**config.mk**
```make
export PLATFORM = asap7
export DESIGN_NAME = hdlc_bus_sequencer
export DESIGN_NICKNAME = d
export VERILOG_FILES = /design/src/rtl/hdlc_bus_sequencer.sv
export SDC_FILE = /design/constraint.sdc
export NUM_CORES = 1
export LEC_CHECK = 0
export BUFFER_PORTS_ARGS = -buffer_cell BUFx2_ASAP7_75t_R
export CAP_MARGIN = 0
export CORE_MARGIN = 2.5
export CORE_UTILIZATION = 35
export CORNER = BC
export CTS_CLUSTER_SIZE = 40
export DETAILED_ROUTE_END_ITERATION = 7
export SLEW_MARGIN = 40
export SYNTH_ARGS = -nofsm -noshare
export SYNTH_HDL_FRONTEND = slang
export SYNTH_SLANG_ARGS = --single-unit
```
**constraint.sdc**
```tcl
# times in ps, capacitances in fF
create_clock -name Clk -period 540 [get_ports Clk]
set_input_delay 54 -clock Clk [delete_from_list [all_inputs] [get_ports Clk]]
set_output_delay 54 -clock Clk [all_outputs]
set_load 5 [all_outputs]
```
**src/rtl/hdlc_bus_sequencer.sv**
```systemverilog
// Shares the Hdlc address/data register bus between a TX byte source and an RX byte sink.
// Define HDLC_SEQ_ABORT_EN to add the tx_abort input (Tx_AbortFrame writes to Tx_SC).
module hdlc_bus_sequencer #(
    parameter int unsigned MAX_TX_BYTES = 126
) (
    input  logic       Clk,
    input  logic       Rst,
    input  logic       tx_valid,
    input  logic [7:0] tx_data,
    input  logic       tx_last,
`ifdef HDLC_SEQ_ABORT_EN
    input  logic       tx_abort,
`endif
    output logic       tx_ready,
    output logic       tx_trunc,
    output logic       rx_valid,
    output logic [7:0] rx_data,
    output logic       rx_last,
    input  logic       rx_ready,
    output logic       rx_err_valid,
    output logic [3:0] rx_err,
    input  logic       cfg_fcs_en,
    output logic       busy,
    output logic [2:0] hdlc_Address,
    output logic       hdlc_WriteEnable,
    output logic       hdlc_ReadEnable,
    output logic [7:0] hdlc_DataIn,
    input  logic [7:0] hdlc_DataOut,
    input  logic       hdlc_Rx_Ready,
    input  logic       hdlc_Tx_Done
);

    localparam int unsigned CW = 8;
    localparam logic [2:0] A_TX_SC   = 3'd0;
    localparam logic [2:0] A_TX_BUFF = 3'd1;
    localparam logic [2:0] A_RX_SC   = 3'd2;
    localparam logic [2:0] A_RX_BUFF = 3'd3;
    localparam logic [2:0] A_RX_LEN  = 3'd4;

    typedef enum logic [3:0] {
        INIT, IDLE, TX_LOAD, TX_FLUSH, TX_GO,
        RX_SC, RX_SC_W, RX_LEN, RX_LEN_W, RX_RD, RX_RD_W, RX_OUT, RX_DROP
    } state_t;

    state_t        state;
    logic [CW-1:0] tx_cnt;
    logic [CW-1:0] rx_len;
    logic [CW-1:0] rx_idx;
    logic          rx_pref;
    logic          fcs_q;
    logic          flush_go;
`ifdef HDLC_SEQ_ABORT_EN
    logic          abort_sent;
`endif

    logic rx_elig;
    logic tx_elig;
    assign rx_elig = hdlc_Rx_Ready;
    assign tx_elig = tx_valid && hdlc_Tx_Done;

    // busy is registered from the current state, so it trails state changes by one cycle
    always_ff @(posedge Clk or posedge Rst) begin
        if (Rst) begin
            state            <= INIT;
            tx_ready         <= 1'b0;
            tx_trunc         <= 1'b0;
            rx_valid         <= 1'b0;
            rx_data          <= 8'h00;
            rx_last          <= 1'b0;
            rx_err_valid     <= 1'b0;
            rx_err           <= 4'h0;
            busy             <= 1'b0;
            hdlc_Address     <= 3'd0;
            hdlc_WriteEnable <= 1'b0;
            hdlc_ReadEnable  <= 1'b0;
            hdlc_DataIn      <= 8'h00;
            tx_cnt           <= '0;
            rx_len           <= '0;
            rx_idx           <= '0;
            rx_pref          <= 1'b1;
            fcs_q            <= 1'b0;
            flush_go         <= 1'b0;
`ifdef HDLC_SEQ_ABORT_EN
            abort_sent       <= 1'b0;
`endif
        end else begin
            hdlc_WriteEnable <= 1'b0;
            hdlc_ReadEnable  <= 1'b0;
            tx_trunc         <= 1'b0;
            rx_err_valid     <= 1'b0;
            busy             <= (state != IDLE);
`ifdef HDLC_SEQ_ABORT_EN
            if (!tx_abort) abort_sent <= 1'b0;
`endif
            unique case (state)
                INIT: begin
                    hdlc_WriteEnable <= 1'b1;
                    hdlc_Address     <= A_RX_SC;
                    hdlc_DataIn      <= {2'b00, cfg_fcs_en, 5'b00000};
                    fcs_q            <= cfg_fcs_en;
                    state            <= IDLE;
                end
                IDLE: begin
                    if (cfg_fcs_en != fcs_q) begin
                        state <= INIT;
                    end else if (hdlc_WriteEnable || hdlc_ReadEnable) begin
                        // wait one cycle so Hdlc status reflects our own last access
                    end
`ifdef HDLC_SEQ_ABORT_EN
                    else if (tx_abort && !hdlc_Tx_Done && !abort_sent) begin
                        hdlc_WriteEnable <= 1'b1;
                        hdlc_Address     <= A_TX_SC;
                        hdlc_DataIn      <= 8'h04;
                        abort_sent       <= 1'b1;
                    end
`endif
                    else if (rx_elig && (rx_pref || !tx_elig)) begin
                        hdlc_ReadEnable <= 1'b1;
                        hdlc_Address    <= A_RX_SC;
                        rx_pref         <= 1'b0;
                        state           <= RX_SC;
                    end else if (tx_elig) begin
                        tx_ready <= 1'b1;
                        tx_cnt   <= '0;
                        rx_pref  <= 1'b1;
                        state    <= TX_LOAD;
                    end
                end
                TX_LOAD: begin
`ifdef HDLC_SEQ_ABORT_EN
                    if (tx_abort) begin
                        hdlc_WriteEnable <= 1'b1;
                        hdlc_Address     <= A_TX_SC;
                        hdlc_DataIn      <= 8'h04;
                        flush_go         <= 1'b0;
                        if (tx_valid && tx_last) begin
                            tx_ready <= 1'b0;
                            state    <= IDLE;
                        end else begin
                            state <= TX_FLUSH;
                        end
                    end else
`endif
                    if (tx_valid) begin
                        hdlc_WriteEnable <= 1'b1;
                        hdlc_Address     <= A_TX_BUFF;
                        hdlc_DataIn      <= tx_data;
                        tx_cnt           <= tx_cnt + 8'd1;
                        if (tx_last) begin
                            tx_ready <= 1'b0;
                            state    <= TX_GO;
                        end else if (tx_cnt == CW'(MAX_TX_BYTES - 1)) begin
                            tx_trunc <= 1'b1;
                            flush_go <= 1'b1;
                            state    <= TX_FLUSH;
                        end
                    end
                end
                TX_FLUSH: begin
                    if (tx_valid && tx_last) begin
                        tx_ready <= 1'b0;
                        state    <= flush_go ? TX_GO : IDLE;
                    end
                end
                TX_GO: begin
                    hdlc_WriteEnable <= 1'b1;
                    hdlc_Address     <= A_TX_SC;
`ifdef HDLC_SEQ_ABORT_EN
                    hdlc_DataIn      <= tx_abort ? 8'h04 : 8'h02;
`else
                    hdlc_DataIn      <= 8'h02;
`endif
                    state            <= IDLE;
                end
                RX_SC:  state <= RX_SC_W;
                RX_SC_W: begin
                    if (hdlc_DataOut[4:1] != 4'h0) begin
                        rx_err <= hdlc_DataOut[4:1];
                        state  <= RX_DROP;
                    end else begin
                        hdlc_ReadEnable <= 1'b1;
                        hdlc_Address    <= A_RX_LEN;
                        state           <= RX_LEN;
                    end
                end
                RX_LEN: state <= RX_LEN_W;
                RX_LEN_W: begin
                    rx_len <= hdlc_DataOut;
                    if (hdlc_DataOut == 8'h00) begin
                        rx_err <= 4'b0001;
                        state  <= RX_DROP;
                    end else begin
                        hdlc_ReadEnable <= 1'b1;
                        hdlc_Address    <= A_RX_BUFF;
                        rx_idx          <= '0;
                        state           <= RX_RD;
                    end
                end
                RX_RD:  state <= RX_RD_W;
                RX_RD_W: begin
                    rx_data  <= hdlc_DataOut;
                    rx_valid <= 1'b1;
                    rx_last  <= (rx_idx + 8'd1 == rx_len);
                    rx_idx   <= rx_idx + 8'd1;
                    state    <= RX_OUT;
                end
                RX_OUT: begin
                    if (rx_ready) begin
                        rx_valid <= 1'b0;
                        rx_last  <= 1'b0;
                        if (rx_last) begin
                            state <= IDLE;
                        end else begin
                            hdlc_ReadEnable <= 1'b1;
                            hdlc_Address    <= A_RX_BUFF;
                            state           <= RX_RD;
                        end
                    end
                end
                RX_DROP: begin
                    hdlc_WriteEnable <= 1'b1;
                    hdlc_Address     <= A_RX_SC;
                    hdlc_DataIn      <= {2'b00, cfg_fcs_en, 4'b0000, 1'b1};
                    rx_err_valid     <= 1'b1;
                    state            <= IDLE;
                end
                default: state <= INIT;
            endcase
        end
    end

endmodule
```
# Word level (Yosys, flattened, before mapping)
# Cells that the tools add are included.
# op_classes
mux	63
n_eq_ne	33
add_sub_neg	2
bitwise_logic	3
reduce_logical	29
# ops
op	count
2-to-1 mux 8 bit	7
2-to-1 mux 4 bit	13
one-hot mux 4 bit (11 select lines)	1
one-hot mux 8 bit (2 select lines)	2
one-hot mux 8 bit (4 select lines)	1
2-to-1 mux 3 bit	10
inequality test 2 bit, second input constant	14
2-to-1 mux 1 bit	22
one-hot mux 3 bit (7 select lines)	1
equality test 4 bit, second input constant	5
adder 8 x 1 -> 8 bit, second input constant	2
equality test 4 x 3 -> 1 bit, second input constant	4
AND reduction 6 bit	2
nonzero test 2 bit	5
AND reduction 9 bit	1
equality test 4 x 2 -> 1 bit, second input constant	2
equality test 8 x 7 -> 1 bit, second input constant	1
equality test 8 bit	1
logical NOT 8 bit	1
one-hot mux 4 bit (2 select lines)	1
AND reduction 4 bit	2
AND reduction 8 bit	1
nonzero test 4 bit	2
nonzero test 7 bit	1
18 further kinds	28
# totals
ff_bits	62
output_inout_bits	31
input_bits	24
word_cells	149

# Logic depth before layout (Yosys ltp)
# Gate-level depths: netlist of run 1.
# depth
depth_word	8
depth_mapped	9
ltp_nobuf	7

# Worst setup path before layout of run 1
# Ideal clock, no wire load.
# synth_path
kind	register -> register
start	register rx_idx[1]
end	register rx_last
arrival_time_ps	190.8
period_less_slack_ps	205.9
stages_incl_launch_ff	8
setup_time_ps	15.0
path_slack_ps	334.1
path_buffers	1
cell_sequence	DFFASRHQNx1 OR4x1 BUFx3 OR3x2 OR2x6 XNOR2x1 AO21x1 OAI21x1
# synth_via
elab_chain_cells	3
# synth_rtl
item	line	text
start, declared	48	logic [CW-1:0] rx_idx;
start signal, assigned	204	rx_idx <= rx_idx + 8'd1;
adder 8 x 1 -> 8 bit	203	rx_last <= (rx_idx + 8'd1 == rx_len);
equality test 8 bit	203	
one-hot mux 1 bit (2 select lines)	95	unique case (state)
end signal, assigned	203	
end, declared	18	output logic rx_last,
# Every way passes these cells.
# A chain may end at the register's enable or synchronous reset.

# Worst setup path in the final report of run 1
# layout_path
start	register state[1]
end	register rx_idx[5]
# layout_via
elab_chain_cells	3
# layout_rtl
item	line	text
start, declared	45	state_t state;
start signal, assigned	162	state <= flush_go ? TX_GO : IDLE;
equality test 4 bit	95	
inequality test 2 bit (no source line) / nonzero test 2 bit (equally long branches)	-	
AND reduction 2 bit (no source line)	-	
# Parallel ways exist; a longest one is shown, timed or not.

==> results.py, run 1 <==
metrics = {
    "placed_design": {
        "dp.final_hpwl_um": 862,
        "routabilityCongestion": 0.562,
        "portBuffers": 54,
    },
    "timing": {
        "finalMaxSlewViolations": 0,
        "fmax_mhz": 3650,
        "tightest_slew_ps": 114,
        "skew_ps": 2.79,
        "setup_violations": 0,
        "setup_tns_ps": 0,
        "period_minus_slack_ps": 274,
        "relSlewSlack_pct": 64.5,
        "grt_setup_unrepaired": "false",
        "hold_viol": 0,
        "timing.final.crit_share_pct": 50.7,
    },
    "synthesis": {
        "synth_cell_types": 38,
        "synthTopCellsByCount": "62 x DFFASRHQNx1, 56 x INVx1, 39 x OA21x2",
        "synth_area_um2": 51.3,
        "ys_async_sr_fraction_pct": 100,
        "synth_top_cell_by_area": "DFFASRHQNx1",
        "avgSynthCellArea_um2": 0.140,
        "seq_area_frac_synth_pct": 45.8,
        "synth_top_area_share_pct": 45.8,
        "synthFlopType": "DFFASRHQNx1",
        "ys_seq_elements": 62,
        "yosys-top-cells-area": "DFFASRHQNx1 46%, OA21x2 7.8%, AO21x1 5.3%",
        "netlist_instances": 366,
        "synth.most_common_cell": "DFFASRHQNx1",
        "ys_warn_count": 1,
    },
    "job": {
        "drv_cap": 0,
    },
    "detailed_routing": {
        "ant_nets": 0,
        "drc": 0,
        "routedWlPerCell_um": 1.96,
        "wl_m3_um": 500,
        "num_vias": 3740,
        "wirelength_um": 1120,
        "first_pass_iters": 4,
        "drtIter0Drc": 106,
        "viasPerCell": 6.57,
        "dr_wl_m4_um": 117,
        "m2_length_um": 439,
    },
    "clock_tree": {
        "cts_resized": 0,
        "cts_tree": "built",
        "postCtsSetupBuffers": 0,
        "clk_latency_ps": 46,
        "hold_buffers": 0,
        "htree_levels": 3,
        "cts_buffers": 9,
        "clockBufferDepth": 2,
        "path_clk_slew_ps": 14,
        "cts_root_buf": "BUFx4",
        "numClockSinks": 62,
    },
    "floorplan": {
        "die_w_um": 17.1,
        "core_area_um2": 143,
        "initial_utilization_pct": 35.9,
        "dieArea_um2": 293,
        "num_io_pins": 55,
        "rows": 44,
        "die_h_um": 17.1,
    },
    "critical_path": {
        "cp-endpoint": "rx_idx[5]",
        "cp-end-kind": "flop",
        "start_kind": "flop",
        "r2r_end": "rx_idx[5]",
        "reg2reg_from": "state[1]",
        "critical_path_class": "flop to flop",
        "crit_fanout": 19,
        "crit_start": "state[1]",
        "rrSetupSlack_ps": 266,
        "r2r_cells": 5,
        "crit_arrival_ps": 306,
        "required_ps": 572,
    },
    "power": {
        "peakVddDrop_mv": 2.90,
        "p_leak_nw": 30.7,
        "p_per_area_mw_per_mm2": 16900,
        "power.total_mw": 1.04,
    },
    "worst_hold_path": {
        "hold_path_class": "input port to asynchronous set/reset pin",
    },
    "global_route": {
        "grt_pass1_vias": 3370,
        "grt_pass1_wl_um": 1760,
        "grt_max_degree": 24,
        "grt.overflow.total": 0,
        "track_usage_pct": 4.62,
    },
    "layout": {
        "drive_above_1_share_pct": 32.2,
        "antenna_cells": 0,
        "nNetsFinal": 501,
        "fill_cells": 776,
        "area_delta_synth_final_pct": 20.0,
    },
    "run_status": {
        "outcome": "finished clean",
    },
}
final cells by class:
type	instances	area, µm²	area share [%]
flip-flops and latches	62	23.5	38.2
repair buffers	56	4.58	7.44
clock buffers	13	1.74	2.82
clock inverters	2	0.146	0.237
tie cells	62	2.71	4.41
well taps	88	2.57	4.17
inverters	59	2.67	4.34
multi-input cells	227	23.6	38.4
metrics by stage:
stage               cells  cell area, µm²  utilization, %  worst slack [ps]  hold WS (ps)
floorplan             427            54.0               -               322          36.0
global placement      552            59.0            41.2               278          37.6
detailed placement    554            59.6            41.7               274          37.3
CTS                   569            61.5            43.0               271          20.9
global route          569            61.5            43.0               256          19.2
finish                569            61.5            43.0               266          20.9
sequential cells by signal, summed over array words and instances (netlist names), 3 cells and up:
name,flops
hdlc_Address,3
hdlc_DataIn,8
rx_data,8
rx_err,4
rx_idx,8
rx_len,8
state,4
tx_cnt,8
cells by family after synthesis:
kind of cell,synth area share (%)
AO/OA/AOI/OAI,21.9
AND/OR/NAND/NOR,19.4
XOR/XNOR,4.72
other,0.0853
flip-flops,45.8
buffers and inverters,8.04
routing by layer:
metal  track usage [%]  part of all wire [%]  up-vias
M6                   0                     0        0
M4                2.00                    10       59
M5                2.18                   5.5        0
M2                10.6                    39     2065
M7                   0                     0        -
M3                7.99                    45      214
M1                   -                     -     1402
layout by cell type, fill, tap and decap left out, types with 2 or more instances in the layout:
cell,instances
NOR2x1,3
XOR2x2,6
OR2x2,3
AOI21x1,5
DFFASRHQNx1,62
AO221x1,4
AND4x1,4
OR5x1,3
TIEHIx1,62
OR4x1,9
OA21x2,39
BUFx2,54
OA211x2,3
INVx1,55
AND3x1,20
INVx3,2
OR3x1,20
NAND2x1,21
INVx2,3
AND2x2,15
BUFx8,2
AO21x1,31
XNOR2x2,8
BUFx4,9
BUFx12,2
OAI21x1,13
BUFx16f,2
AO32x1,9
where the power goes:
group / switching, mW / internal [mW]
combinational: 0.284 / 0.268
sequential: 0.0769 / 0.269
clock: 0.0617 / 0.0828
total: 0.423 / 0.619
worst min-delay path by stage:
| stage | to | depth (start not counted) | startpoint | slack (ps) |
|---|---|---|---|---|
| after floorplan | flush_go | 1 | flush_go | 36 |
| after global routing | rx_valid | 2 | Rst | 19 |
| after detailed placement | flush_go | 1 | flush_go | 37 |
| after global placement | flush_go | 1 | flush_go | 38 |
| final | rx_valid | 2 | Rst | 21 |
| after CTS | state[3] | 2 | Rst | 21 |
worst max-delay path, stage by stage, from the launching register on:
cell         delay (ps)
DFFASRHQNx1          86
INVx2                32
AND2x2               40
NAND2x1              48
OR4x1                37
NAND2x1               8
Power figures use the tool's default switching activity.
==> run 2, diff against run 1 <==
- ABC_AREA: not set -> 1
- clock period: 540 -> 247 ps (I/O delays scaled with it)
==> run 2 against run 1 <==
Hold slack worse by 17 ps; clock power up 110%; routed wire length is 7.2% higher; critical path type unchanged; via count rose by 4.9%; synthesized cell count is 9.8% higher; sequential power grew 88%; core utilization up 1.1 points; total power up 110%; register-to-register slack worse by 250 ps.
==> results.py, run 2 <==
metrics = {
    "timing": {
        "period_minus_slack_ps": 230,
        "skew_ps": 3.38,
        "whs_ps": 3.75,
        "fmax_mhz": 4350,
        "relSlewSlack_pct": 76.2,
        "setup_violations": 0,
        "grt_setup_unrepaired": "false",
        "setup_tns_ps": 0,
        "finalMaxSlewViolations": 0,
        "hold_viol": 0,
        "tightest_slew_ps": 76.1,
        "timing.final.crit_share_pct": 93.2,
    },
    "detailed_routing": {
        "viasPerCell": 6.12,
        "wirelength_um": 1200,
        "drc": 0,
        "first_pass_iters": 5,
        "drtIter0Drc": 117,
        "routedWlPerCell_um": 1.87,
        "num_vias": 3923,
        "ant_nets": 0,
    },
    "synthesis": {
        "ys_async_sr_fraction_pct": 100,
        "synthTopCellsByCount": "77 x INVx1, 62 x DFFASRHQNx1, 44 x AO21x1",
        "synth_comb_area_leader": "simple AND/OR/NAND/NOR gates",
        "netlist_instances": 402,
        "synth_top_cell_by_area": "DFFASRHQNx1",
        "synthAdderAreaFrac_pct": 0,
        "synth_area_um2": 54.2,
        "synth_top_area_share_pct": 43.4,
        "yosys-top-cells-area": "DFFASRHQNx1 43%, AO21x1 7.1%, INVx1 6.2%",
        "synthFlopType": "DFFASRHQNx1",
        "synth_xor_area_share_pct": 2.67,
        "ys_seq_elements": 62,
        "ys_warn_count": 1,
        "synth_cell_types": 37,
        "synth_compound_area_share_pct": 17.4,
        "synth-simple-area-share_pct": 27.4,
        "seq_area_frac_synth_pct": 43.4,
        "avgSynthCellArea_um2": 0.135,
        "synth.most_common_cell": "INVx1",
    },
    "global_route": {
        "grt_pass1_wl_um": 1890,
        "grt.overflow.total": 0,
        "track_usage_pct": 4.94,
        "grt_pass1_vias": 3684,
        "grt_max_degree": 35,
    },
    "power": {
        "power.total_mw": 2.23,
        "peakVddDrop_mv": 6.62,
        "p_leak_nw": 32.6,
        "p_per_area_mw_per_mm2": 33600,
    },
    "clock_tree": {
        "clk_latency_ps": 47,
        "cts_root_buf": "BUFx4",
        "numClockSinks": 62,
        "path_clk_slew_ps": 15,
        "htree_levels": 3,
        "cts_tree": "built",
        "cts_buffers": 9,
        "postCtsSetupBuffers": 0,
        "clockBufferDepth": 2,
    },
    "layout": {
        "multi_input_area_um2": 25.7,
        "fill_cells": 797,
        "drive_above_1_share_pct": 27.2,
        "layout_common_cells": "76 x INVx1, 75 x BUFx2, 62 x DFFASRHQNx1, 62 x TIEHIx1, 44 x AO21x1",
        "final_util_pct": 44.1,
        "seq_area_um2": 23.5,
        "layout_commonest_cell": "INVx1",
        "antenna_cells": 0,
        "area_delta_synth_final_pct": 22.4,
        "nNetsFinal": 570,
    },
    "floorplan": {
        "num_io_pins": 55,
        "core_area_um2": 150,
        "rows": 45,
        "initial_utilization_pct": 36.0,
        "die_h_um": 17.4,
        "dieArea_um2": 304,
        "die_w_um": 17.4,
    },
    "critical_path": {
        "required_ps": 289,
        "cp-end-kind": "flop",
        "crit_arrival_ps": 272,
        "critical_path_class": "flop to flop",
        "start_kind": "flop",
        "crit_fanout": 13,
    },
    "placed_design": {
        "routabilityCongestion": 0.571,
        "portBuffers": 54,
        "dp.final_hpwl_um": 946,
    },
    "job": {
        "drv_cap": 0,
    },
    "run_status": {
        "outcome": "finished clean",
    },
    "worst_hold_path": {
        "hold_path_class": "input port to flop",
    },
}
==> run 2: cell count changes in the layout (fill, tap and decap cells not counted), moves of 7 or more <==
cell,previous run,this run
XNOR2x2,8,0
AO32x1,9,1
NOR2x1,3,32
BUFx3,0,11
BUFx2,54,75
AND3x1,20,30
NAND2x1,21,38
OR3x1,20,0
OA21x2,39,10
NAND3x1,1,8
INVx1,55,76
AO21x1,31,44
==> run 2: path summary, 6_finish.rpt <==
kind                                  from         endpoint  slack [ps]  cells after the start
max                               state[0]        rx_idx[1]          17                      7
min                             tx_data[0]   hdlc_DataIn[0]           4                      3
max reg2reg                       state[0]        rx_idx[1]          17                      7
min reg2reg                hdlc_Address[2]  hdlc_Address[2]          39                      1
max in group asynchronous              Rst  hdlc_Address[2]         165                      5
min in group asynchronous              Rst   hdlc_DataIn[0]          12                      4
==> run 2: power by group <==
part / switching, mW / internal, mW / total [mW] / leakage, nW
registers: 0.102 / 0.547 / 0.649 / 6.82
logic: 0.762 / 0.512 / 1.27 / 24.4
clock network: 0.140 / 0.165 / 0.305 / 1.42
==> run 2: kinds of logic after synthesis <==
family / after synthesis
AO/OA/AOI/OAI: 90
XOR/XNOR: 9
buffers and inverters: 92
flip-flops: 62
other: 1
AND/OR/NAND/NOR: 148
==> run 2: through the flow <==
stage	worst slack (ps)	area [µm²]	std cells
floorplan	35.3	56.8	463
global placement	23.4	63.1	606
detailed placement	20.0	63.1	606
CTS	16.0	66.3	641
global route	8.68	66.3	641
finish	16.9	66.3	641
==> run 2: critical path, stage by stage, from the launching register on <==
cell         delay (ps)
DFFASRHQNx1          49
BUFx3                21
AND2x2               28
AND2x4               25
NAND2x1              17
AND3x1               48
NOR2x1               14
AO21x1               18
==> run 2: cell type report <==
| type | instances | share of cell area, % |
|---|---|---|
| multi-input cells | 247 | 38.8 |
| repair buffers | 84 | 9.48 |
| clock buffers | 14 | 2.49 |
| clock inverters | 2 | 0.242 |
| inverters | 80 | 5.48 |
| well taps | 90 | 3.96 |
| tie cells | 62 | 4.09 |
| flip-flops and latches | 62 | 35.5 |
==> run 2: per-layer routing <==
metal	vias to the layer above	wire, µm	GRT usage, %	part of all wire (%)
M3	169	558	9.26	47
M1	1515	-	-	-
M4	49	100	2.30	8.3
M2	2190	490	10.8	41
M5	0	49	1.87	4.1
M6	0	0	0	0
M7	-	0	0	0
==> run 2: repair_timing <==
action | 4_1_cts | 5_1_grt
hold buffers | 19 | 0
hold endpoints to repair | 33 | 0
gates resized for setup | 0 | 0
==> run 3, diff against run 2 <==
- CORE_UTILIZATION: 35 -> 53
- PLACE_DENSITY: not set -> 0.78
==> run 3 against run 2 <==
Clock skew rose by 0.75 ps; clock power decreased by 2%; critical path type unchanged; via count up 2.1%; final cell count decreased by 3.3%; routed wire length decreased by 6.8%; critical endpoint is now hdlc_DataIn[5]; critical path depth is 1 higher; global-route usage is 1.0 points higher.
==> results.py, run 3 (synthesis gave the netlist of run 2 again) <==
metrics = {
    "run_status": {
        "outcome": "finished clean",
    },
    "floorplan": {
        "die_h_um": 15.1,
        "num_io_pins": 55,
        "initial_utilization_pct": 55.5,
        "die_w_um": 15.1,
        "dieArea_um2": 228,
        "core_area_um2": 97.6,
        "rows": 36,
    },
    "clock_tree": {
        "cts_tree": "built",
        "htree_levels": 3,
        "cts_resized": 0,
        "hold_buffers": 16,
        "postCtsSetupBuffers": 0,
        "cts_buffers": 9,
        "clockBufferDepth": 2,
        "cts_root_buf": "BUFx2",
        "clk_latency_ps": 46,
        "numClockSinks": 62,
        "path_clk_slew_ps": 23,
    },
    "global_route": {
        "grt_max_degree": 35,
        "grt_pass1_vias": 3657,
        "grtUsagem2_pct": 12.8,
        "grt.busiest_layer": "M2",
        "grtUsagem4_pct": 3.25,
        "grt_pass1_wl_um": 1790,
        "use_m3_pct": 11.1,
        "track_usage_pct": 5.96,
        "grt.overflow.total": 0,
    },
    "layout": {
        "layout_common_cells": "83 x BUFx2, 76 x INVx1, 62 x DFFASRHQNx1, 62 x TIEHIx1, 44 x AO21x1",
        "antenna_cells": 0,
        "layout_commonest_cell": "BUFx2",
        "seq_area_um2": 23.5,
        "final_util_pct": 67.1,
        "fill_cells": 531,
        "drive_above_1_share_pct": 26.8,
        "nNetsFinal": 567,
        "multi_input_area_um2": 25.7,
        "area_delta_synth_final_pct": 21.0,
    },
    "worst_hold_path": {
        "min-delay-start": "tx_data[0]",
        "hold_path_class": "input port to flop",
    },
    "timing": {
        "setup_tns_ps": 0,
        "setup_violations": 0,
        "hold_viol": 0,
        "period_minus_slack_ps": 238,
        "skew_ps": 4.13,
        "timing.final.crit_share_pct": 96.5,
        "finalMaxSlewViolations": 0,
        "relSlewSlack_pct": 68.9,
        "grt_setup_unrepaired": "false",
        "tightest_slew_ps": 99.4,
        "fmax_mhz": 4200,
    },
    "power": {
        "peakVddDrop_mv": 11.4,
        "p_per_area_mw_per_mm2": 33900,
        "power.total_mw": 2.22,
        "p_leak_nw": 32.4,
    },
    "detailed_routing": {
        "ant_nets": 0,
        "num_vias": 4007,
        "first_pass_iters": 4,
        "routedWlPerCell_um": 1.80,
        "wirelength_um": 1120,
        "drtIter0Drc": 99,
        "viasPerCell": 6.46,
        "drc": 0,
    },
    "critical_path": {
        "crit_arrival_ps": 272,
        "reg2reg_from": "state[3]",
        "cp-end-kind": "flop",
        "crit_fanout": 12,
        "critical_path_class": "flop to flop",
        "crit_family": "flip-flops",
        "start_kind": "flop",
        "required_ps": 281,
        "max_stage_delay_ps": 65,
        "cp_num_buf_inv": 3,
        "crit_start": "state[3]",
        "slowest_stage": "DFFASRHQNx1",
        "path_cells": "AND2x4, NAND2x2, INVx1, BUFx3, AO21x1, INVx1, AO21x1, OA22x2",
    },
    "placed_design": {
        "dp.final_hpwl_um": 887,
        "portBuffers": 54,
        "routabilityCongestion": 0.589,
    },
    "job": {
        "drv_cap": 0,
    },
}
-- run 3: cell count changes in the layout (fill, tap and decap cells not counted), sizes merged --
cell | previous run | this run
BUF | 98 | 96
INV | 82 | 81
-- run 3: path summary, 6_finish.rpt --
check / end / slack [ps] / cells past startpoint
setup / recovery: hdlc_DataIn[5] / 9 / 8
hold / removal: hdlc_DataIn[0] / 2 / 3
setup reg to reg: hdlc_DataIn[5] / 9 / 8
hold reg to reg: hdlc_Address[1] / 38 / 1
max in group asynchronous: hdlc_Address[2] / 176 / 4
min in group asynchronous: hdlc_DataIn[0] / 5 / 3
-- run 3: through the flow --
| step | cell area [µm²] | std cells | hold WS (ps) | setup WS, ps |
|---|---|---|---|---|
| 6_report | 65.5 | 620 | 2.32 | 8.71 |
| 3_5_place_dp | 62.4 | 586 | 36.0 | 17.0 |
| 2_1_floorplan | 56.8 | 463 | 19.8 | 35.3 |
| 5_1_grt | 65.5 | 620 | 0.272 | 3.68 |
| 3_3_place_gp | 62.4 | 586 | 36.0 | 21.7 |
| 4_1_cts | 65.4 | 618 | 0.829 | 13.2 |
-- run 3: cell type report --
type                       count  share of cell area (%)
clock buffer                  15                    2.56
clock inverter                 1                   0.134
inverter                      80                    5.54
multi-input combinational    247                    39.3
sequential                    62                    35.9
tap                           72                    3.20
tie                           62                    4.14
timing repair buffer          81                    9.30
-- run 3: routing by layer --
layer / vias up / wire length, µm
M7: - / 0
M1: 1509 / -
M3: 265 / 518
M5: 0 / 50
M4: 49 / 153
M6: 0 / 0
M2: 2184 / 395
-- run 3: where the power goes --
| part | switching (mW) | internal, mW |
|---|---|---|
| clock network | 0.138 | 0.160 |
| logic | 0.749 | 0.510 |
| registers | 0.115 | 0.545 |
-- run 3: tightest hold or removal path, stage by stage --
cell and delay (ps):
BUFx2 10, AO21x1 14, AO21x1 14
